--- src/rtl/score_keeper_if.sv ---
// Control strobes and scoreboard outputs of the rhythm-game score keeper.
// The game side is the master; the score keeper is the slave.
interface score_keeper_if;
    logic        game_start;
    logic        game_over;
    logic        hit_valid;
    logic [1:0]  grade;
    logic        miss_pulse;
    logic        playing;
    logic [15:0] score_bcd;
    logic [7:0]  combo_bcd;
    logic [7:0]  max_combo_bcd;
    logic [7:0]  perfect_cnt;
    logic [7:0]  good_cnt;
    logic [7:0]  miss_cnt;

    modport master (
        output game_start, game_over, hit_valid, grade, miss_pulse,
        input  playing, score_bcd, combo_bcd, max_combo_bcd,
               perfect_cnt, good_cnt, miss_cnt
    );

    modport slave (
        input  game_start, game_over, hit_valid, grade, miss_pulse,
        output playing, score_bcd, combo_bcd, max_combo_bcd,
               perfect_cnt, good_cnt, miss_cnt
    );
endinterface

--- src/rtl/score_keeper.sv ---
// Rhythm-game scoreboard: BCD score with combo bonus, BCD combo/max combo,
// saturating hit/miss counters, and an IDLE/PLAY/DONE game FSM.
module score_keeper #(
    parameter int PERFECT_PTS = 3,
    parameter int GOOD_PTS    = 1,
    parameter int COMBO_TH    = 10
) (
    input logic          clk,
    input logic          rst_n,
    score_keeper_if.slave bus
);
    typedef enum logic [1:0] {IDLE, PLAY, DONE} state_t;
    state_t state;

    // Decimal add of a small point value; any carry out of the top digit saturates.
    function automatic logic [15:0] bcd_add_sat(input logic [15:0] s, input logic [3:0] pts);
        logic [15:0] r;
        logic [4:0]  d;
        logic [4:0]  carry;
        r     = '0;
        carry = {1'b0, pts};
        for (int i = 0; i < 4; i++) begin
            d = {1'b0, s[i*4 +: 4]} + carry;
            if (d > 5'd9) begin
                r[i*4 +: 4] = 4'(d - 5'd10);
                carry       = 5'd1;
            end else begin
                r[i*4 +: 4] = d[3:0];
                carry       = 5'd0;
            end
        end
        if (carry != 5'd0) r = 16'h9999;
        return r;
    endfunction

    function automatic logic [7:0] bcd_inc_sat(input logic [7:0] c);
        if (c == 8'h99)          return c;
        else if (c[3:0] == 4'd9) return {c[7:4] + 4'd1, 4'd0};
        else                     return {c[7:4], c[3:0] + 4'd1};
    endfunction

    function automatic logic [7:0] sat_add8(input logic [7:0] c, input logic [1:0] n);
        logic [8:0] t;
        t = {1'b0, c} + {7'd0, n};
        return (t > 9'd255) ? 8'hFF : t[7:0];
    endfunction

    logic        perfect_hit;
    logic        good_hit;
    logic        bonus;
    logic [6:0]  combo_bin;
    logic [3:0]  pts;
    logic [1:0]  miss_inc;
    logic [7:0]  combo_nxt;
    logic [7:0]  max_nxt;
    logic [15:0] score_nxt;

    always_comb begin
        perfect_hit = bus.hit_valid && (bus.grade == 2'b11);
        good_hit    = bus.hit_valid && (bus.grade == 2'b10 || bus.grade == 2'b01);
        combo_bin   = 7'(bus.combo_bcd[7:4]) * 7'd10 + 7'(bus.combo_bcd[3:0]);
        bonus       = (combo_bin >= 7'(COMBO_TH));
        pts         = 4'd0;
        if (perfect_hit)   pts = 4'(PERFECT_PTS) + {3'd0, bonus};
        else if (good_hit) pts = 4'(GOOD_PTS);
        // A miss in the same cycle as a hit wins over the combo increment.
        miss_inc  = 2'(bus.hit_valid && (bus.grade == 2'b00)) + 2'(bus.miss_pulse);
        combo_nxt = bus.combo_bcd;
        if (miss_inc != 2'd0)             combo_nxt = 8'h00;
        else if (perfect_hit || good_hit) combo_nxt = bcd_inc_sat(bus.combo_bcd);
        max_nxt   = (combo_nxt > bus.max_combo_bcd) ? combo_nxt : bus.max_combo_bcd;
        score_nxt = bcd_add_sat(bus.score_bcd, pts);
    end

    always_ff @(posedge clk or negedge rst_n) begin
        if (!rst_n) begin
            state             <= IDLE;
            bus.playing       <= 1'b0;
            bus.score_bcd     <= '0;
            bus.combo_bcd     <= '0;
            bus.max_combo_bcd <= '0;
            bus.perfect_cnt   <= '0;
            bus.good_cnt      <= '0;
            bus.miss_cnt      <= '0;
        end else if (bus.game_start) begin
            // Start or restart from any state, overriding a same-cycle game_over.
            state             <= PLAY;
            bus.playing       <= 1'b1;
            bus.score_bcd     <= '0;
            bus.combo_bcd     <= '0;
            bus.max_combo_bcd <= '0;
            bus.perfect_cnt   <= '0;
            bus.good_cnt      <= '0;
            bus.miss_cnt      <= '0;
        end else begin
            case (state)
                PLAY: begin
                    bus.score_bcd     <= score_nxt;
                    bus.combo_bcd     <= combo_nxt;
                    bus.max_combo_bcd <= max_nxt;
                    bus.perfect_cnt   <= sat_add8(bus.perfect_cnt, {1'b0, perfect_hit});
                    bus.good_cnt      <= sat_add8(bus.good_cnt, {1'b0, good_hit});
                    bus.miss_cnt      <= sat_add8(bus.miss_cnt, miss_inc);
                    if (bus.game_over) begin
                        state       <= DONE;
                        bus.playing <= 1'b0;
                    end
                end
                IDLE, DONE: ;
                default: begin
                    state       <= IDLE;
                    bus.playing <= 1'b0;
                end
            endcase
        end
    end
endmodule

--- src/flat_wrapper.sv ---
// flat-port wrapper written by rule: the top's interface ports become plain ports
module score_keeper_flat 
#(
    parameter int PERFECT_PTS = 3,
    parameter int GOOD_PTS    = 1,
    parameter int COMBO_TH    = 10
)
  (clk, rst_n, bus_game_start, bus_game_over, bus_hit_valid, bus_grade, bus_miss_pulse, bus_playing, bus_score_bcd, bus_combo_bcd, bus_max_combo_bcd, bus_perfect_cnt, bus_good_cnt, bus_miss_cnt);
  score_keeper_if bus_i ();
  input logic clk;
  input logic rst_n;
  input wire logic [$bits(bus_i.game_start)-1:0] bus_game_start;
  input wire logic [$bits(bus_i.game_over)-1:0] bus_game_over;
  input wire logic [$bits(bus_i.hit_valid)-1:0] bus_hit_valid;
  input wire logic [$bits(bus_i.grade)-1:0] bus_grade;
  input wire logic [$bits(bus_i.miss_pulse)-1:0] bus_miss_pulse;
  output wire logic [$bits(bus_i.playing)-1:0] bus_playing;
  output wire logic [$bits(bus_i.score_bcd)-1:0] bus_score_bcd;
  output wire logic [$bits(bus_i.combo_bcd)-1:0] bus_combo_bcd;
  output wire logic [$bits(bus_i.max_combo_bcd)-1:0] bus_max_combo_bcd;
  output wire logic [$bits(bus_i.perfect_cnt)-1:0] bus_perfect_cnt;
  output wire logic [$bits(bus_i.good_cnt)-1:0] bus_good_cnt;
  output wire logic [$bits(bus_i.miss_cnt)-1:0] bus_miss_cnt;
  assign bus_i.game_start = bus_game_start;
  assign bus_i.game_over = bus_game_over;
  assign bus_i.hit_valid = bus_hit_valid;
  assign bus_i.grade = bus_grade;
  assign bus_i.miss_pulse = bus_miss_pulse;
  assign bus_playing = bus_i.playing;
  assign bus_score_bcd = bus_i.score_bcd;
  assign bus_combo_bcd = bus_i.combo_bcd;
  assign bus_max_combo_bcd = bus_i.max_combo_bcd;
  assign bus_perfect_cnt = bus_i.perfect_cnt;
  assign bus_good_cnt = bus_i.good_cnt;
  assign bus_miss_cnt = bus_i.miss_cnt;
  score_keeper #(.PERFECT_PTS(PERFECT_PTS), .GOOD_PTS(GOOD_PTS), .COMBO_TH(COMBO_TH)) u_core (.clk(clk), .rst_n(rst_n), .bus(bus_i));
endmodule
--- config.mk ---
export PLATFORM = ihp-sg13g2
export DESIGN_NAME = score_keeper_flat
export DESIGN_NICKNAME = d
export VERILOG_FILES = /design/src/rtl/score_keeper_if.sv /design/src/rtl/score_keeper.sv /design/src/flat_wrapper.sv
export SDC_FILE = /design/constraint.sdc
export NUM_CORES = 1
export LEC_CHECK = 0
export ABC_AREA = 0
export BUFFER_PORTS_ARGS = -buffer_cell sg13g2_buf_2
export CAP_MARGIN = 30
export CORE_UTILIZATION = 48
export DETAILED_ROUTE_END_ITERATION = 6
export GPL_TIMING_DRIVEN = 0
export PLACE_DENSITY_LB_ADDON = 0.15
export REMOVE_ABC_BUFFERS = 1
export SYNTH_ARGS = -nofsm -noshare
export SYNTH_HDL_FRONTEND = slang
export SYNTH_SLANG_ARGS = --single-unit
--- constraint.sdc ---
create_clock -name clk -period 5.8 [get_ports clk]
set_input_delay 1.16 -clock clk [delete_from_list [all_inputs] [get_ports clk]]
set_output_delay 1.16 -clock clk [all_outputs]
set_load 0.05 [all_outputs]
--- ihp-sg13g2_excerpts/config.mk ---
# From ihp-sg13g2/config.mk (excerpt)
# A value set with ?= is a default, which the design's own settings replace.
export DONT_USE_CELLS += \
sg13g2_lgcp_1 \
sg13g2_sighold \
sg13g2_slgcp_1 \
sg13g2_dfrbp_2
export CORE_MARGIN ?= 17.5
export PLACE_DENSITY ?= 0.65
export MIN_ROUTING_LAYER    ?= Metal2
export MAX_ROUTING_LAYER    ?= Metal5
--- ihp-sg13g2_excerpts/tech.lef ---
# From ihp-sg13g2/lef/sg13g2_tech.lef (excerpt)
LAYER Metal2
  TYPE ROUTING ;
  DIRECTION VERTICAL ;
  PITCH 0.48 ;
  WIDTH 0.20 ;
END Metal2
LAYER Metal3
  TYPE ROUTING ;
  DIRECTION HORIZONTAL ;
  PITCH 0.42 ;
  WIDTH 0.20 ;
END Metal3
LAYER Metal4
  TYPE ROUTING ;
  DIRECTION VERTICAL ;
  PITCH 0.48 ;
  WIDTH 0.20 ;
END Metal4
LAYER Metal5
  TYPE ROUTING ;
  DIRECTION HORIZONTAL ;
  PITCH 0.42 ;
  WIDTH 0.20 ;
END Metal5
# From ihp-sg13g2/lef/sg13g2_stdcell.lef (excerpt)
SITE CoreSite
  CLASS CORE ;
  SIZE 0.48 BY 3.78 ;
END CoreSite
--- ihp-sg13g2_excerpts/setRC.tcl ---
# From ihp-sg13g2/setRC.tcl (excerpt)
# Resistance in kohm and capacitance in pF, per um of wire. Final timing uses extracted values instead.
set_layer_rc -layer Metal2 -resistance 2.53519E-03 -capacitance 1.69121E-04
set_layer_rc -layer Metal3 -resistance 1.54329E-03 -capacitance 1.82832E-04
set_layer_rc -layer Metal4 -resistance 6.31424E-04 -capacitance 1.66454E-04
set_layer_rc -layer Metal5 -resistance 6.84051E-04 -capacitance 8.57431E-05
set_wire_rc -signal -resistance 2.07259E-03 -capacitance 1.73072E-04
set_wire_rc -clock -resistance 2.48603E-03 -capacitance 1.44812E-04
--- ihp-sg13g2_excerpts/cells.lib ---
/* An excerpt, not the whole library; the values are those that the flow read. Cells: for some kinds
   of gate, the type with the most total area after synthesis (run 1). Some cells of the worst setup
   path after synthesis (run 1) are included. Some of that path's arcs have their delay table, with
   only the index points near the path's slews and loads. Where several tables fit an arc's edges,
   the slowest sets its delay; tables that set no delay on this path are left out. Further tables
   are examples, with their first few index points only. Everything else is left out. */
/* ihp-sg13g2/lib/sg13g2_stdcell_typ_1p20V_25C.lib */
library (sg13g2_stdcell_typ_1p20V_25C) {
  delay_model : table_lookup;
  capacitive_load_unit (1,pf);
  leakage_power_unit : "1pW";
  time_unit : "1ns";
  voltage_unit : "1V";
  nom_temperature : 25;
  nom_voltage : 1.2;
  operating_conditions (sg13g2_stdcell_typ_1p20V_25C) {
    process : 1;
    temperature : 25;
    voltage : 1.2;
  }
  power_lut_template (POWER_7x7ds1) {
    variable_1 : input_transition_time;
    variable_2 : total_output_net_capacitance;
  }
  lu_table_template (TIMING_DELAY_7x7ds1) {
    variable_1 : input_net_transition;
    variable_2 : total_output_net_capacitance;
  }
  power_lut_template (passive_POWER_7x1ds1) {
    variable_1 : input_transition_time;
  }
  cell (sg13g2_a21oi_1) {
    area : 9.072;
    cell_leakage_power : 114.477;
    pin (Y) {
      direction : "output";
      function : "!((A1*A2)+B1)";
    }
    pin (A1) {
      direction : "input";
      capacitance : 0.00301392;
    }
    pin (A2) {
      direction : "input";
      capacitance : 0.00304949;
    }
    pin (B1) {
      direction : "input";
      capacitance : 0.00287829;
    }
  }
  cell (sg13g2_a221oi_1) {
    area : 14.5152;
    pin (Y) {
      direction : "output";
      function : "!((A1*A2)+(B1*B2)+C1)";
      timing () {
        related_pin : "B2";
        timing_sense : negative_unate;
        timing_type : combinational;
        when : "(A1 * !A2 * B1 * !C1)";
        cell_rise (TIMING_DELAY_7x7ds1) {
          index_1 ("0.0186, 0.0966");
          index_2 ("0.001, 0.0234");
          values ( \
            "0.107336, 0.3069", \
            "0.136267, 0.33759" \
          );
        }
      }
    }
    pin (A1) {
      direction : "input";
      capacitance : 0.00296655;
    }
    pin (A2) {
      direction : "input";
      capacitance : 0.00300247;
    }
    pin (B1) {
      direction : "input";
      capacitance : 0.00292453;
    }
    pin (B2) {
      direction : "input";
      capacitance : 0.00302059;
    }
    pin (C1) {
      direction : "input";
      capacitance : 0.0028559;
    }
  }
  cell (sg13g2_and4_1) {
    area : 14.5152;
    pin (X) {
      direction : "output";
      function : "(A*B*C*D)";
      timing () {
        related_pin : "D";
        timing_sense : positive_unate;
        timing_type : combinational;
        cell_rise (TIMING_DELAY_7x7ds1) {
          index_1 ("0.0966, 0.174, 0.3294");
          index_2 ("0.001, 0.0234");
          values ( \
            "0.167619, 0.250848", \
            "0.188147, 0.272422", \
            "0.219707, 0.306693" \
          );
        }
      }
    }
    pin (A) {
      direction : "input";
      capacitance : 0.00236977;
    }
    pin (B) {
      direction : "input";
      capacitance : 0.00249579;
    }
    pin (C) {
      direction : "input";
      capacitance : 0.00249119;
    }
    pin (D) {
      direction : "input";
      capacitance : 0.00249915;
    }
  }
  cell (sg13g2_buf_4) {
    area : 14.5152;
    pin (X) {
      direction : "output";
      function : "A";
      timing () {
        related_pin : "A";
        timing_sense : positive_unate;
        timing_type : combinational;
        cell_fall (TIMING_DELAY_7x7ds1) {
          index_1 ("0.0186, 0.0966");
          index_2 ("0.001, 0.0936");
          values ( \
            "0.0624446, 0.126646", \
            "0.0998451, 0.165055" \
          );
        }
      }
    }
    pin (A) {
      direction : "input";
      capacitance : 0.00370215;
    }
  }
  cell (sg13g2_dfrbpq_1) {
    area : 48.9888;
    cell_leakage_power : 510.516;
    pin (Q) {
      direction : "output";
      function : "IQ";
    }
    pin (CLK) {
      direction : "input";
      capacitance : 0.00276968;
      internal_power () {
        rise_power (passive_POWER_7x1ds1) {
          index_1 ("0.0186, 0.0966");
          values ( \
            "0.0110468, 0.0106605" \
          );
        }
      }
    }
    pin (D) {
      direction : "input";
      capacitance : 0.00141962;
    }
    pin (RESET_B) {
      direction : "input";
      capacitance : 0.00508666;
    }
    ff (IQ,IQN) {
      clear : "RESET_B'";
      clocked_on : "CLK";
      next_state : "D";
    }
  }
  cell (sg13g2_nor2_1) {
    area : 7.2576;
    cell_leakage_power : 82.9235;
    pin (Y) {
      direction : "output";
      function : "!(A+B)";
    }
    pin (A) {
      direction : "input";
      capacitance : 0.00304068;
    }
    pin (B) {
      direction : "input";
      capacitance : 0.00291906;
    }
  }
  cell (sg13g2_nor4_2) {
    area : 21.7728;
    pin (Y) {
      direction : "output";
      function : "!(A+B+C+D)";
      timing () {
        related_pin : "C";
        timing_sense : negative_unate;
        timing_type : combinational;
        cell_rise (TIMING_DELAY_7x7ds1) {
          index_1 ("0.0186, 0.0966");
          index_2 ("0.001, 0.0468");
          values ( \
            "0.0914896, 0.366506", \
            "0.115165, 0.392629" \
          );
        }
      }
    }
    pin (A) {
      direction : "input";
      capacitance : 0.00575888;
    }
    pin (B) {
      direction : "input";
      capacitance : 0.00571716;
    }
    pin (C) {
      direction : "input";
      capacitance : 0.00567206;
    }
    pin (D) {
      direction : "input";
      capacitance : 0.00553397;
    }
  }
  cell (sg13g2_o21ai_1) {
    area : 9.072;
    cell_leakage_power : 126.64;
    pin (Y) {
      direction : "output";
      function : "!((A1+A2)*B1)";
      timing () {
        related_pin : "A1";
        timing_sense : negative_unate;
        timing_type : combinational;
        cell_fall (TIMING_DELAY_7x7ds1) {
          index_1 ("0.0186, 0.0966, 0.174");
          index_2 ("0.001, 0.0234");
          values ( \
            "0.0463427, 0.141384", \
            "0.0732122, 0.176555", \
            "0.089886, 0.206298" \
          );
        }
      }
      internal_power () {
        related_pin : "B1";
        rise_power (POWER_7x7ds1) {
          index_1 ("0.0186, 0.0966");
          index_2 ("0.001, 0.0234");
          values ( \
            "0.00172614, 0.00224959", \
            "0.00156982, 0.00200902" \
          );
        }
      }
    }
    pin (A1) {
      direction : "input";
      capacitance : 0.00337155;
    }
    pin (A2) {
      direction : "input";
      capacitance : 0.0033406;
    }
    pin (B1) {
      direction : "input";
      capacitance : 0.00320963;
    }
  }
  cell (sg13g2_or2_1) {
    area : 9.072;
    pin (X) {
      direction : "output";
      function : "(A+B)";
      timing () {
        related_pin : "B";
        timing_sense : positive_unate;
        timing_type : combinational;
        cell_rise (TIMING_DELAY_7x7ds1) {
          index_1 ("0.0186, 0.0966");
          index_2 ("0.001, 0.0234");
          values ( \
            "0.0521907, 0.117816", \
            "0.0863646, 0.152687" \
          );
        }
      }
    }
    pin (A) {
      direction : "input";
      capacitance : 0.00246875;
    }
    pin (B) {
      direction : "input";
      capacitance : 0.00229712;
    }
  }
}
# [Word level (Yosys, flattened, before mapping)]
# Index checks and enable logic that the tools add are counted.
[word_totals] reg_bits=59 word_cells=94
[op_classes] add_sub_neg=16 n_mul=1 magnitude_cmp=9 eq_ne=9 mux=37 n_reduce_logical=14
[op_table] op="$mux 8" count=18
[op_table] op="$mux 16" count=3
[op_table] op="$gt 9x8->1 const B" count=3
[op_table] op="$gt 5x4->1 const B" count=4
[op_table] op="$mux 4" count=5
[op_table] op="$add 8x1->9" count=2
[op_table] op="$sub 4x4->4 const B" count=4
[op_table] op="$add 4x1->5" count=3
[op_table] op="$add 8x2->9" count=1
[op_table] op="$add 4x1->4 const B" count=2
[op_table] op="$eq 8x8->1 const B" count=1
[op_table] op="$gt 8x8->1" count=1
[op_table] op="$add 7x4->7" count=1
[op_table] op="$ge 7x4->1 const B" count=1
[op_table] op="$mux 1" count=7
[op_table] op="$eq 2x2->1 const B" count=3
[op_table] op="$mul 4x3->6 const B" count=1
[op_table] op="$reduce_bool 2->1" count=3
[op_table] op="$add 4x4->5" count=1
[op_table] op="$reduce_bool 5->1" count=1
[op_table] op="$eq 2x1->1 const B" count=2
[op_table] op="$eq 4x4->1 const B" count=1
[op_table] op="$logic_not 2->1" count=2
[op_table] op="$mux 2" count=2
[op_table] op="other kinds (10)" count=14

# [Longest topological paths before layout]
# Gate-level depths: netlist (run 1).
[logic_depth] word_depth=21 mapped_depth=14

# [Worst setup path after synthesis (run 1)]
# Ideal clock, no wire load.
[synth_timing] path_type="in2reg" from="in bus_grade[0]" to="reg, netlist name u_core.bus.max_combo_bcd[1]" setup_ns=0.123 arrival_ns=2.549 setup_slack_ns=3.128 cell_stages=13 path_buffers=3 cell_sequence="buf_8 -> o21ai_1 -> buf_4 -> nor4_2 -> and4_1 -> or2_1 -> buf_4 -> o21ai_1 -> a221oi_1 -> o21ai_1 -> a21o_1 -> a22oi_1 -> o21ai_1"
[synth_via] elab_chain_len=9 word_cells_on_any_way=19 classes_between="1 x add/sub; 1 x order compare; 3 x eq/ne; 5 x mux; 9 x reduce/logical"
[synth_lines] item="start, declared" line_no="flat_wrapper.sv:15" source="input wire logic [$bits(bus_i.grade)-1:0] bus_grade;"
[synth_lines] item="$eq 2x2->1 or $eq 2x1->1 (tied branches)" line_no="score_keeper.sv:60" source="good_hit = bus.hit_valid && (bus.grade == 2'b10 || bus.grade == 2'b01);"
[synth_lines] item="$logic_or 1x1->1" line_no="score_keeper.sv:60"
[synth_lines] item="$logic_and 1x1->1" line_no="score_keeper.sv:60"
[synth_lines] item="$logic_or 1x1->1" line_no="score_keeper.sv:70" source="else if (perfect_hit || good_hit) combo_nxt = bcd_inc_sat(bus.combo_bcd);"
[synth_lines] item="$mux 8" line_no="score_keeper.sv:70"
[synth_lines] item="$mux 8 *" line_no="score_keeper.sv:69" source="if (miss_inc != 2'd0) combo_nxt = 8'h00;"
[synth_lines] item="$gt 8x8->1 or $mux 8 (tied branches)" line_no="score_keeper.sv:71" source="max_nxt = (combo_nxt > bus.max_combo_bcd) ? combo_nxt : bus.max_combo_bcd;"
[synth_lines] item="$reduce_bool 2->1 (no source line) or $mux 8 (tied branches)"
[synth_lines] item="$reduce_and 2->1 (no source line) or $mux 8 (tied branches)"
# Mark *: on every way between the ends. The rest lies on a longest branch, timed or not. The select of a mux whose other input is x is not followed.
# A chain may end at the register's enable or synchronous reset.

# [Final worst setup path (run 1)]
[layout_timing] from="in bus_hit_valid" to="reg, netlist name u_core.bus.score_bcd[6]"
[layout_via] elab_chain_len=19 word_cells_on_any_way=22 classes_between="5 x add/sub; 4 x order compare; 10 x mux; 3 x reduce/logical"
[layout_lines] item="start, declared" line_no="flat_wrapper.sv:14" source="input wire logic [$bits(bus_i.hit_valid)-1:0] bus_hit_valid;"
[layout_lines] item="$logic_and 1x1->1" line_no="score_keeper.sv:60"
[layout_lines] item="$mux 1" line_no="score_keeper.sv:65" source="else if (good_hit) pts = 4'(GOOD_PTS);"
[layout_lines] item="$mux 4 *" line_no="score_keeper.sv:64" source="if (perfect_hit) pts = 4'(PERFECT_PTS) + {3'd0, bonus};"
[layout_lines] item="$add 4x4->5 *" line_no="score_keeper.sv:23" source="d = {1'b0, s[i*4 +: 4]} + carry;"
[layout_lines] item="$gt 5x4->1 *" line_no="score_keeper.sv:24" source="if (d > 5'd9) begin"
[layout_lines] item="$mux 1 *" line_no="score_keeper.sv:24"
[layout_lines] item="$add 4x1->5 *" line_no="score_keeper.sv:23"
[layout_lines] item="$gt 5x4->1" line_no="score_keeper.sv:24"
[layout_lines] item="(+3 left out)"
[layout_lines] item="$mux 1" line_no="score_keeper.sv:24"
[layout_lines] item="$add 4x1->5" line_no="score_keeper.sv:23"
[layout_lines] item="$gt 5x4->1" line_no="score_keeper.sv:24"
[layout_lines] item="$mux 1" line_no="score_keeper.sv:24"
[layout_lines] item="$reduce_bool 5->1" line_no="score_keeper.sv:32" source="if (carry != 5'd0) r = 16'h9999;"
[layout_lines] item="$mux 16 *" line_no="score_keeper.sv:32"
[layout_lines] item="$mux 16 *" line_no="score_keeper.sv:96" source="case (state)"
[layout_lines] item="$mux 16 *" line_no="score_keeper.sv:85" source="end else if (bus.game_start) begin"
# Marked as above.

# [Use of the excerpt's cells after synthesis (run 1)]
[synth_cell_usage] cell_type="dfrbpq_1" count=58 total_area_um2=2841.4
[synth_cell_usage] cell_type="o21ai_1" count=66 total_area_um2=598.8
[synth_cell_usage] cell_type="a21oi_1" count=55 total_area_um2=499.0
[synth_cell_usage] cell_type="nor2_1" count=56 total_area_um2=406.4
[synth_cell_usage] cell_type="buf_4" count=12 total_area_um2=174.2
[synth_cell_usage] cell_type="a221oi_1" count=6 total_area_um2=87.1
[synth_cell_usage] cell_type="and4_1" count=6 total_area_um2=87.1
[synth_cell_usage] cell_type="or2_1" count=7 total_area_um2=63.5
[synth_cell_usage] cell_type="nor4_2" count=1 total_area_um2=21.8
[synth_cell_usage] cell_type="other types (30)" count=237 total_area_um2=2298.3
[synth_cell_usage] cell_type="all cells" count=504 total_area_um2=7077.4

# [Slew, load and delay along the worst setup path after synthesis (run 1)]
# Ideal clock, no wire load.
[synth_path_start] path_type="in2reg" port_arrival_ns=1.1600
[synth_arcs] cell_type="buf_8" arc="A to X" edges="rise to rise" input_transition_ns=0.0000 output_load_pF=0.0273 arc_delay_ns=0.0571 t_out_ns=1.2171
[synth_arcs] cell_type="o21ai_1" arc="A1 to Y" edges="rise to fall" input_transition_ns=0.0262 output_load_pF=0.0036 arc_delay_ns=0.0599 t_out_ns=1.2770
[synth_arcs] cell_type="buf_4" arc="A to X" edges="fall to fall" input_transition_ns=0.0418 output_load_pF=0.0197 arc_delay_ns=0.0866 t_out_ns=1.3636
[synth_arcs] cell_type="nor4_2" arc="C to Y" edges="fall to rise" input_transition_ns=0.0308 output_load_pF=0.0137 arc_delay_ns=0.1713 t_out_ns=1.5350
[synth_arcs] cell_type="and4_1" arc="D to X" edges="rise to rise" input_transition_ns=0.1762 output_load_pF=0.0048 arc_delay_ns=0.2030 t_out_ns=1.7380
[synth_arcs] cell_type="or2_1" arc="B to X" edges="rise to rise" input_transition_ns=0.0475 output_load_pF=0.0039 arc_delay_ns=0.0732 t_out_ns=1.8112
[synth_arcs] cell_type="buf_4" arc="A to X" edges="rise to rise" input_transition_ns=0.0306 output_load_pF=0.0192 arc_delay_ns=0.0921 t_out_ns=1.9034
[synth_arcs] cell_type="o21ai_1" arc="A2 to Y" edges="rise to fall" input_transition_ns=0.0368 output_load_pF=0.0030 arc_delay_ns=0.0532 t_out_ns=1.9566
[synth_arcs] cell_type="a221oi_1" arc="B2 to Y" edges="fall to rise" input_transition_ns=0.0457 output_load_pF=0.0035 arc_delay_ns=0.1394 t_out_ns=2.0960
[synth_arcs] cell_type="o21ai_1" arc="A1 to Y" edges="rise to fall" input_transition_ns=0.1140 output_load_pF=0.0116 arc_delay_ns=0.1274 t_out_ns=2.2234
[synth_arcs] cell_type="a21o_1" arc="A1 to X" edges="fall to fall" input_transition_ns=0.0942 output_load_pF=0.0057 arc_delay_ns=0.1346 t_out_ns=2.3580
[synth_arcs] cell_type="a22oi_1" arc="B1 to Y" edges="fall to rise" input_transition_ns=0.0362 output_load_pF=0.0106 arc_delay_ns=0.1210 t_out_ns=2.4790
[synth_arcs] cell_type="o21ai_1" arc="A2 to Y" edges="rise to fall" input_transition_ns=0.1288 output_load_pF=0.0014 arc_delay_ns=0.0700 t_out_ns=2.5491
[synth_path_end] arrival_ns=2.5491 required_time_ns=5.6769 setup_slack_ns=3.1278

==> results of run 1 <==
## worst paths after layout
| path | cells after the start | slack [ns] | endpoint |
|---|---|---|---|
| max | 13 | 2.71 | u_core.bus.score_bcd[6] |
| min | 2 | 0.32 | u_core.bus.max_combo_bcd[4] |
| max reg2reg | 12 | 3.33 | u_core.bus.score_bcd[6] |
| min reg2reg | 2 | 0.32 | u_core.bus.max_combo_bcd[4] |
| max in group asynchronous | 4 | 4.07 | u_core.bus.perfect_cnt[7] |
| min in group asynchronous | 2 | 1.16 | u_core.state[0] |
## cell families (layout without fill, tap and decap cells)
family | after synthesis | count (layout) | synth area share, %
compound gates | 150 | 150 | 20.6
buf+inv | 72 | 160 | 9.87
simple gates | 216 | 216 | 27.6
mux | 3 | 3 | 0.769
xor+xnor | 5 | 5 | 1.03
flops | 58 | 58 | 40.1
## Yosys cell counts (9+ instances only)
library cell,count
dfrbpq_1,58
buf_1,22
o21ai_1,66
nand4_1,9
nand2_1,35
nor2_1,56
inv_1,30
a22oi_1,14
buf_4,12
nand2b_1,9
nor3_1,16
and2_1,24
a21oi_1,55
nand3_1,20
## state kept, by name, summed over array words and instances, names as in the netlist
| register | cells |
|---|---|
| u_core.bus.combo_bcd | 8 |
| u_core.bus.good_cnt | 8 |
| u_core.bus.max_combo_bcd | 8 |
| u_core.bus.miss_cnt | 8 |
| u_core.bus.perfect_cnt | 8 |
| u_core.bus.score_bcd | 16 |
| u_core.state | 2 |
## power by group through the flow
stage,registers [mW],logic [mW],clock network (mW)
CTS,0.549,0.0688,0.338
floorplan,0.563,0.0279,0
global placement,0.557,0.0583,0
detailed placement,0.555,0.0686,0
global route,0.550,0.0760,0.356
finish,0.549,0.0686,0.333
## routing by layer
layer	vias to the layer above	global-route usage, %	wire (um)
Metal5	-	0	0
Metal4	0	0.131	433
Metal3	99	13.4	6690
Metal2	1714	20.7	7350
Metal1	1966	-	-
## per-stage QoR
step / instances / worst slack [ns] / cell area (um2) / total power, mW / hold slack, ns
after floorplan: 463 / 2.99 / 6550 / 0.591 / 0.332
after global placement: 527 / 2.39 / 7130 / 0.615 / 0.308
after detailed placement: 569 / 2.39 / 7440 / 0.623 / 0.313
after CTS: 592 / 2.73 / 7860 / 0.956 / 0.321
after global routing: 592 / 2.50 / 7860 / 0.982 / 0.337
final: 592 / 2.71 / 7860 / 0.951 / 0.321
## cell type report
| cell class | count | area share (%) |
|---|---|---|
| multi-input combinational | 374 | 45.0 |
| timing repair buffer | 106 | 11.3 |
| inverter | 31 | 2.17 |
| clock buffer | 17 | 4.99 |
| sequential | 58 | 36.1 |
| clock inverter | 6 | 0.416 |
## critical path, cell delays in order
cell and delay [ns]:
buf_2 0.06, buf_1 0.16, inv_2 0.10, nor4_1 0.16
or3_1 0.12, a22oi_1 0.15, o21ai_1 0.39, a22oi_1 0.25
o21ai_1 0.18, buf_1 0.21, nand2b_2 0.17, o21ai_1 0.07
a21o_1 0.11
==> out/metrics.csv, run 1 <==
stage;metric;value;unit
die;Die Span Y;156;um
logic_synthesis;part of the Yosys area used for sequential elements;40.1;%
min_path;HP Class;reg2reg;
cells_and_area;Multi-input gate area;0.00354;mm2
cells_and_area;commonest non-fill, non-tap cell in the layout;o21ai_1;
pwr;Comb pwr share;7.2;%
place;post-detailed-placement half-perimeter wirelength;11.2;mm
die;Rows;31;
timing;Post-Route Setup TNS;0;ns
timing;actual slew at the worst max-slew pin;0.407;ns
place;IO buf count;64;
logic_synthesis;syn avg cell area;14.0;um2
clock_tree;H-tree depth;4;
worst_setup_path;CP Launch Type;input port;
min_path;HP Start;u_core.bus.max_combo_bcd[4];
worst_setup_path;Crit. Startpoint;bus_hit_valid;
worst_setup_path;Worst Path Max Fanout;8;
timing;max-fanout violation count;1;
detailed_routing;Avg WL per Cell;24.5;um
worst_setup_path;Setup CP Type;in2reg;
logic_synthesis;largest area contributor in the netlist;dfrbpq_1;
logic_synthesis;Synth Flop Type;dfrbpq_1;
clock_tree;Num Clock Sinks;58;
pwr;share of power burned in registers;57.8;%
logic_synthesis;Synth cell types;39;
die;die width;156;um
run_status;status;finished with violations;
worst_setup_path;crit path DAT;3.31;ns
timing;Max Slew Vio Count;0;
pwr;Leakage;427;nW
pwr;Switch Pwr;174;uW
detailed_routing;DR DRC count;0;
timing;final hold vios;0;
run_status;failing checks;max-fanout violations;
cells_and_area;most frequent cells in the layout;66 x o21ai_1, 64 x buf_2, 58 x dfrbpq_1, 56 x nor2_1, 55 x a21oi_1;
die;Die Area;0.0245;mm2
timing;Clock Skews;0.00545;ns
cells_and_area;FILL cells;836;
run;max cap viols;0;
cells_and_area;share of cells above drive strength 1;15.4;%
global_routing;largest net degree at the start of global routing;17;
logic_synthesis;largest cells by area after synthesis;dfrbpq_1 40%, o21ai_1 8.5%, a21oi_1 7.1%;
detailed_routing;Initial DRT Pass Iterations;4;
clock_tree;Clock Latency Late Sink;0.33;ns
pwr;power per standard cell area;121;mW/mm2
logic_synthesis;number of synthesized register bits;58;
timing;f_max;323;MHz
place;GPL Wtd Cong;0.501;
logic_synthesis;Ys Warns;1;
detailed_routing;Antenna Nets Post-Route;0;
clock_tree;hold_buf cts;0;
pwr;part of the power in the clock network;35.0;%
worst_setup_path;critical path endpoint category;flip-flop;
cells_and_area;final core utilization;55.5;%
logic_synthesis;share of the synthesized area in the top cell type;40.1;%
global_routing;GRT overflow;0;
die;I/O pin total;65;
cells_and_area;# nets final;596;
logic_synthesis;synthesized area;0.00708;mm2
detailed_routing;WL final;14.5;mm
clock_tree;CTS tree;done;
detailed_routing;DR vias;3779;
clock_tree;cts repair resizes;0;
clock_tree;Max Root-Sink Buffers;2;
clock_tree;Worst-path clk slew;0.03;ns
timing;RSZ-0062 raised after global routing;no;
worst_setup_path;CP Data Required Time;6.02;ns
cells_and_area;Antenna Cells;0;
pwr;Int Power;776;uW
die;core area;0.0142;mm2
timing;max_slew headroom;83.8;%
timing;fin crit period;3.09;ns
worst_setup_path;R2R Path Start;u_core.bus.combo_bcd[3];
clock_tree;post-CTS setup buffer count;0;
clock_tree;cts bufs inserted;17;
pwr;Worst IR Drop VDD;0.00161;V
cells_and_area;sequential cell area;0.00284;mm2
clock_tree;CTS root buf;buf_4;
timing;crit share post-route;53.3;%
timing;setup violators final;0;
global_routing;vias in the first global route;3841;
cells_and_area;synth-to-layout area growth;11.0;%
die;initial core utilization;49.9;%
detailed_routing;Via-to-Cell Ratio;6.38;
global_routing;initial antenna violation count;0;
global_routing;GRT Overall Usage;8.36;%
global_routing;global-route wire length before repair;23.6;mm
die;Tapcells;0;
pwr;switching share of power;18.3;%
detailed_routing;1st-iter DRT viols;237;
logic_synthesis;Syn Inst Count;504;
Note: power is estimated with default switching activity, not from simulation.
==> inputs of run 2 (changes only) <==
--- a/config.mk
+++ b/config.mk
@@ -5,7 +5,7 @@
 export SDC_FILE = /design/constraint.sdc
 export NUM_CORES = 1
 export LEC_CHECK = 0
-export ABC_AREA = 0
+export ABC_AREA = 1
 export BUFFER_PORTS_ARGS = -buffer_cell sg13g2_buf_2
 export CAP_MARGIN = 30
 export CORE_UTILIZATION = 48
==> constraint.sdc (replaced) <==
create_clock -name clk -period 2.5 [get_ports clk]
set_input_delay 0.5 -clock clk [delete_from_list [all_inputs] [get_ports clk]]
set_output_delay 0.5 -clock clk [all_outputs]
set_load 0.05 [all_outputs]
==> out/metrics.csv, run 2 <==
stage;metric;value;unit;change
logic_synthesis;Ys Warns;1;;unchanged
logic_synthesis;Simple-Gate Fraction of Synth Area;28.5;%;+0.89 points
clock_tree;CTS tree;done;;
pwr;switching share of power;18.6;%;+0.27 points
cells_and_area;Most flops, register;u_core.bus.score_bcd;;
place;IO buf count;64;;unchanged
timing;max-fanout violation count;1;;unchanged
logic_synthesis;most common cell in the synthesized netlist;nand2_1;;
global_routing;GRT overflow;0;;unchanged
pwr;Switch Pwr;414;uW;+140%
global_routing;global-route wire length before repair;20.9;mm;-11%
timing;Hold WS;0.302;ns;-0.0198 ns
clock_tree;Num Clock Sinks;58;;unchanged
cells_and_area;most frequent cells in the layout;111 x nand2_1, 72 x inv_1, 65 x buf_2, 56 x o21ai_1, 53 x buf_1;;
worst_setup_path;CP Data Required Time;2.71;ns;-3.31 ns
cells_and_area;commonest non-fill, non-tap cell in the layout;nand2_1;;
timing;Clock Skews;0.00268;ns;-0.00276 ns
global_routing;vias in the first global route;3418;;-11%
logic_synthesis;mux share of post-synthesis cell area;0;%;-0.77 points
pwr;Leakage;343;nW;-20%
min_path;HP Class;reg2reg;;
global_routing;Metal4 Resource Use GR;0;%;-0.13 points
die;Rows;29;;-6.5%
clock_tree;cts bufs inserted;17;;unchanged
worst_setup_path;critical path endpoint category;flip-flop;;
detailed_routing;Initial DRT Pass Iterations;4;;unchanged
detailed_routing;DR vias;3506;;-7.2%
timing;crit share post-route;93.7;%;
pwr;power per standard cell area;293;mW/mm2;+140%
detailed_routing;WL final;13.6;mm;-6.3%
global_routing;largest net degree at the start of global routing;17;;unchanged
logic_synthesis;Synth Flop Type;dfrbpq_1;;
cells_and_area;max FFs per register;16;;unchanged
detailed_routing;Via-to-Cell Ratio;5.82;;-8.8%
cells_and_area;Antenna Cells;0;;unchanged
global_routing;initial antenna violation count;0;;unchanged
global_routing;busiest grt layer;Metal2;;
place;post-detailed-placement half-perimeter wirelength;10.1;mm;-9.2%
timing;fin crit period;2.34;ns;
place;GPL Wtd Cong;0.488;;-2.6%
worst_setup_path;crit path DAT;2.56;ns;-0.75 ns
detailed_routing;1st-iter DRT viols;280;;+18%
clock_tree;CTS root buf;buf_4;;
die;I/O pin total;65;;unchanged
die;die width;150;um;-4.4%
worst_setup_path;CP Launch Type;input port;;
logic_synthesis;XOR/XNOR share of the synthesized area;3.00;%;+2.0 points
run_status;status;finished with violations;;
pwr;share of power burned in registers;57.8;%;about the same
clock_tree;Worst-path clk slew;0.03;ns;about the same
clock_tree;Clock Latency Late Sink;0.33;ns;about the same
global_routing;Metal2 Track Usage GR;20.3;%;-0.38 points
timing;setup violators final;0;;unchanged
logic_synthesis;number of synthesized register bits;58;;unchanged
die;Die Area;0.0224;mm2;-8.6%
place;area post-placement;0.00694;mm2;-6.6%
global_routing;Metal3 track demand over resource;13.7;%;+0.30 points
detailed_routing;Avg WL per Cell;22.5;um;-7.9%
logic_synthesis;Synth cell types;27;;-31%
pwr;Worst IR Drop VDD;0.00586;V;+260%
clock_tree;Max Root-Sink Buffers;2;;unchanged
logic_synthesis;post-synthesis compound-gate area fraction;14.7;%;-5.8 points
detailed_routing;Antenna Nets Post-Route;0;;unchanged
cells_and_area;share of cells above drive strength 1;18.6;%;+3.2 points
clock_tree;H-tree depth;4;;unchanged
logic_synthesis;largest area contributor in the netlist;dfrbpq_1;;
timing;RSZ-0062 raised after global routing;yes;;
die;core area;0.0125;mm2;-12%
timing;Max Slew Vio Count;0;;unchanged
pwr;Int Power;1.81;mW;+130%
die;Die Span Y;150;um;-4.4%
logic_synthesis;largest cells by area after synthesis;dfrbpq_1 45%, nand2_1 13%, o21ai_1 8.1%;;
die;Tapcells;0;;unchanged
logic_synthesis;largest family of logic cells by synthesized area;simple AND/OR/NAND/NOR gates;;
cells_and_area;synth-to-layout area growth;20.8;%;
logic_synthesis;synthesized area;0.00630;mm2;-11%
worst_setup_path;Worst R2R Setup Slack;0.18;ns;-3.15 ns
worst_setup_path;Setup CP Type;in2reg;;
worst_setup_path;Worst Path Max Fanout;8;;unchanged
logic_synthesis;share of the synthesized area in the top cell type;45.1;%;+5.0 points
logic_synthesis;syn avg cell area;13.2;um2;-6.0%
timing;f_max;427;MHz;
detailed_routing;DR DRC count;0;;unchanged
pwr;part of the power in the clock network;34.5;%;-0.5 points
timing;actual slew at the worst max-slew pin;0.309;ns;-0.0982 ns
cells_and_area;design area;0.00761;mm2;-3.2%
logic_synthesis;Syn Inst Count;477;;-5.4%
die;initial core utilization;50.3;%;+0.35 points
global_routing;GRT Overall Usage;8.34;%;-0.023 points
place;Cells after DPL;555;;-2.5%
pwr;Comb pwr share;7.7;%;+0.5 points
cells_and_area;final core utilization;60.8;%;+5.3 points
logic_synthesis;part of the Yosys area used for sequential elements;45.1;%;+5.0 points
logic_synthesis;leading cell types by count after synthesis;113 x nand2_1, 66 x inv_1, 58 x dfrbpq_1;;
run;max cap viols;0;;unchanged
timing;final hold vios;0;;unchanged
timing;max_slew headroom;87.7;%;+3.9 points
cells_and_area;fin cells;602;;+1.7%
cells_and_area;# nets final;606;;+1.7%
run_status;failing checks;max-fanout violations;;
[run 2: cell types whose count changed after synthesis, moves of 11 or more]
cell / delta
nand2_1: +78
and2_1: -23
nand3_1: +16
buf_1: -11
nand2_2: +12
inv_1: +36
nor2_1: -17
a21oi_1: -31
[run 2: critical path: stages]
cell and delay (ns):
buf_2 0.07, and3_1 0.20, nand3_1 0.16, buf_2 0.12, buf_1 0.06, nand2b_1 0.10, nand2_2 0.05, nand2_2 0.08
nand2_2 0.05, nand2_2 0.08, nand2_2 0.07, nand3_1 0.15, nand3_1 0.10, nand3_1 0.10, nand3_1 0.09, nand3_1 0.15
nand3_1 0.10, nand2_2 0.09, buf_8 0.10, nand2_1 0.03, nand2_1 0.04, nand2_1 0.04
[run 2: kinds of logic (layout without fill, tap and decap cells)]
group | Yosys count | in the layout
and+or+nand+nor | 224 | 224
buffers and inverters | 86 | 211
DFF | 58 | 58
AOI/OAI and AO/OA | 96 | 96
xor gates and xnor gates | 13 | 13
[run 2: per-stage QoR]
stage | power, mW | setup WS (ns) | setup TNS (ns)
after detailed placement | 1.47 | -0.283 | -3.56
final | 2.23 | 0.159 | 0
after floorplan | 1.39 | 0.0988 | 0
after CTS | 2.24 | 0.0440 | 0
after global placement | 1.45 | -0.392 | -12.09
after global routing | 2.30 | -0.0974 | -0.892
[run 2: what timing repair did]
item | 4_1_cts | 5_1_grt
setup endpoints to repair | 0 | 20
hold buffers | 0 | 0
gates resized for setup | 0 | 17
setup buffers | 0 | 24
[run 2: worst paths after layout]
check / startpoint / endpoint / cells after the start
max: bus_grade[1] / u_core.bus.score_bcd[7] / 22
min: u_core.bus.score_bcd[5] / u_core.bus.score_bcd[5] / 2
max reg2reg: u_core.bus.combo_bcd[2] / u_core.bus.score_bcd[7] / 25
min reg2reg: u_core.bus.score_bcd[5] / u_core.bus.score_bcd[5] / 2
max in group asynchronous: rst_n / u_core.bus.good_cnt[5] / 4
min in group asynchronous: rst_n / u_core.bus.perfect_cnt[0] / 2
[run 2: per-layer routing]
layer,wire length [um],vias up
Metal3,6070,111
Metal5,12,-
Metal1,-,1823
Metal4,584,4
Metal2,6900,1568
[run 2: power by group through the flow]
stage               registers, mW  logic, mW  clock network [mW]
global placement             1.30      0.148                   0
detailed placement           1.30      0.167                   0
CTS                          1.29      0.168               0.781
floorplan                    1.32     0.0686                   0
finish                       1.29      0.171               0.769
global route                 1.29      0.189               0.829
[run 2: final cells by class]
cell class	instances	area, um2
clock buffers	17	392
clock inverters	6	32.7
fillers	714	4920
inverters	68	377
multi-input cells	333	2930
flip-flops and latches	58	2850
repair buffers	120	1020
==> inputs of run 3 (changes only) <==
--- a/config.mk
+++ b/config.mk
@@ -7,11 +7,10 @@
 export LEC_CHECK = 0
 export ABC_AREA = 1
 export BUFFER_PORTS_ARGS = -buffer_cell sg13g2_buf_2
-export CAP_MARGIN = 30
 export CORE_UTILIZATION = 48
 export DETAILED_ROUTE_END_ITERATION = 6
 export GPL_TIMING_DRIVEN = 0
-export PLACE_DENSITY_LB_ADDON = 0.15
+export PLACE_DENSITY_LB_ADDON = 0.1
 export REMOVE_ABC_BUFFERS = 1
 export SYNTH_ARGS = -nofsm -noshare
 export SYNTH_HDL_FRONTEND = slang
==> out/metrics.csv, run 3 (synthesized netlist as in run 2, its figures left out) <==
stage;metric;value;unit;change
timing;fin crit period;2.33;ns;-0.0101 ns
cells_and_area;share of cells above drive strength 1;17.9;%;-0.75 points
global_routing;GRT Overall Usage;8.12;%;-0.22 points
place;GPL Wtd Cong;0.501;;+2.6%
die;die width;150;um;unchanged
timing;final hold vios;0;;unchanged
clock_tree;CTS root buf;buf_4;;
global_routing;global-route wire length before repair;20.5;mm;-2.0%
place;IO buf count;64;;unchanged
worst_setup_path;R2R Path Start;u_core.bus.combo_bcd[4];;
die;initial core utilization;50.3;%;unchanged
cells_and_area;max FFs per register;16;;unchanged
pwr;Leakage;349;nW;+1.6%
timing;Max Slew Vio Count;0;;unchanged
pwr;total power;2.23;mW;about the same
timing;Clock Skews;0.00288;ns;+0.000192 ns
detailed_routing;Antenna Nets Post-Route;0;;unchanged
pwr;Switch Pwr;415;uW;+0.36%
worst_setup_path;R2R depth;21;;-16%
place;post-detailed-placement half-perimeter wirelength;9.91;mm;-2.2%
run_status;failing checks;max-fanout violations;;
die;Tapcells;0;;unchanged
global_routing;GRT overflow;0;;unchanged
run;max cap viols;0;;unchanged
timing;Post-Route Setup TNS;0;ns;unchanged
detailed_routing;WL final;13.0;mm;-3.8%
min_path;HP Start;u_core.bus.score_bcd[10];;
die;Rows;29;;unchanged
pwr;Worst IR Drop VDD;0.00538;V;-8.1%
detailed_routing;Via-to-Cell Ratio;5.76;;-1.1%
clock_tree;CTS tree;done;;
worst_setup_path;CP Launch Type;input port;;
run_status;status;finished with violations;;
timing;Final WS setup;0.169;ns;+0.0101 ns
pwr;part of the power in the clock network;34.7;%;+0.2 points
worst_setup_path;critical path endpoint category;flip-flop;;
die;Die Span Y;150;um;unchanged
timing;Hold WS;0.306;ns;+0.00468 ns
min_path;Hold Path Depth;2;;unchanged
global_routing;largest net degree at the start of global routing;17;;unchanged
timing;actual slew at the worst max-slew pin;0.277;ns;-0.0324 ns
worst_setup_path;Worst Path Max Fanout;6;;-2
cells_and_area;most frequent cells in the layout;113 x nand2_1, 72 x inv_1, 65 x buf_2, 56 x o21ai_1, 56 x dfrbpq_1;;
clock_tree;Num Clock Sinks;58;;unchanged
die;core area;0.0125;mm2;unchanged
global_routing;initial antenna violation count;0;;unchanged
clock_tree;Worst-path clk slew;0.03;ns;about the same
clock_tree;Clock Latency Late Sink;0.33;ns;about the same
min_path;HP Class;reg2reg;;
detailed_routing;Avg WL per Cell;22.2;um;-1.5%
detailed_routing;1st-iter DRT viols;242;;-14%
cells_and_area;synth-to-layout area growth;18.5;%;
pwr;switching share of power;18.7;%;+0.073 points
place;worst slack, placed;-0.319;ns;-0.0358 ns
detailed_routing;DR DRC count;0;;unchanged
timing;crit share post-route;93.2;%;-0.40 points
pwr;Int Power;1.81;mW;-0.13%
pwr;Comb pwr share;7.5;%;-0.2 points
place;Cells after DPL;554;;-0.18%
die;I/O pin total;65;;unchanged
timing;max_slew headroom;89.0;%;+1.3 points
detailed_routing;DR vias;3388;;-3.4%
cells_and_area;Most flops, register;u_core.bus.score_bcd;;
cells_and_area;commonest non-fill, non-tap cell in the layout;nand2_1;;
clock_tree;cts bufs inserted;17;;unchanged
timing;setup violators final;0;;unchanged
timing;max-fanout violation count;1;;unchanged
worst_setup_path;Setup CP Type;in2reg;;
pwr;power per standard cell area;298;mW/mm2;+1.9%
cells_and_area;fin cells;588;;-2.3%
detailed_routing;Initial DRT Pass Iterations;4;;unchanged
worst_setup_path;CP Data Required Time;2.72;ns;about the same
pwr;share of power burned in registers;57.8;%;about the same
worst_setup_path;reg2reg end;u_core.bus.score_bcd[0];;
worst_setup_path;Worst R2R Setup Slack;0.17;ns;about the same
global_routing;vias in the first global route;3343;;-2.2%
min_path;hold endpoint;u_core.bus.score_bcd[10];;
cells_and_area;FILL cells;717;;+0.42%
timing;f_max;429;MHz;+0.43%
clock_tree;H-tree depth;4;;unchanged
cells_and_area;Antenna Cells;0;;unchanged
clock_tree;hold_buf cts;0;;unchanged
cells_and_area;# nets final;592;;-2.3%
die;Die Area;0.0224;mm2;unchanged
clock_tree;Max Root-Sink Buffers;2;;unchanged
worst_setup_path;crit path DAT;2.55;ns;about the same
-- run 3: layer usage --
layer / vias to the layer above / GRT usage, % / wire, um
Metal5: - / 0 / 0
Metal4: 2 / 0 / 366
Metal3: 88 / 12.7 / 5740
Metal2: 1498 / 20.7 / 6940
Metal1: 1800 / - / -
-- run 3: worst max path at each step --
stage / start / end / slack (ns) / depth (start not counted)
after floorplan: bus_hit_valid / u_core.bus.score_bcd[0] / 0.1 / 19
after global routing: u_core.bus.combo_bcd[6] / u_core.bus.score_bcd[5] / -0.07 / 22
after CTS: u_core.bus.combo_bcd[6] / u_core.bus.score_bcd[7] / 0.001 / 21
after detailed placement: bus_hit_valid / u_core.bus.score_bcd[7] / -0.32 / 19
after global placement: bus_game_start / u_core.bus.perfect_cnt[6] / -0.39 / 6
final: bus_hit_valid / u_core.bus.score_bcd[0] / 0.17 / 20
-- run 3: cell type report --
cell class / count / area, um2 / area share, %
clock inverters: 6 / 32.7 / 0.438
repair buffers: 106 / 894 / 12.0
inverters: 68 / 374 / 5.01
clock buffers: 17 / 392 / 5.25
flip-flops and latches: 58 / 2840 / 38.1
multi-input cells: 333 / 2920 / 39.2
-- run 3: per-stage QoR --
step / instance area [um2] / utilization [%]
after global routing: 7460 / 59.6
final: 7460 / 59.6
after global placement: 6710 / 53.6
after detailed placement: 6930 / 55.4
after CTS: 7360 / 58.8
after floorplan: 6130 / -
-- run 3: power by group through the flow --
stage / Clock (mW) / Combinational, mW / Sequential (mW)
6_report: 0.772 / 0.168 / 1.29
5_1_grt: 0.823 / 0.185 / 1.29
4_1_cts: 0.785 / 0.167 / 1.29
3_5_place_dp: 0 / 0.166 / 1.30
3_3_place_gp: 0 / 0.148 / 1.30
2_1_floorplan: 0 / 0.0686 / 1.32
-- run 3: critical path: stages --
cell and delay, ns:
buf_2 0.07, and3_1 0.19, nand3_1 0.12, buf_4 0.10, xnor2_1 0.12, nand2_2 0.05, nand2_1 0.06, nand2_2 0.06
nand3b_1 0.19, nand3_1 0.13, nand3_1 0.17, nand3_1 0.08, nand3_1 0.13, nand3_1 0.10, nand3_1 0.10, nand2_2 0.05
buf_1 0.15, nand2b_1 0.08, nand2_1 0.04, nand2_1 0.05
-- run 3: what timing repair did --
action / in CTS / in global routing
gates resized for setup: 0 / 5
setup buffers: 0 / 11
hold endpoints to repair: 0 / 0
endpoints found under the setup margin: 0 / 16
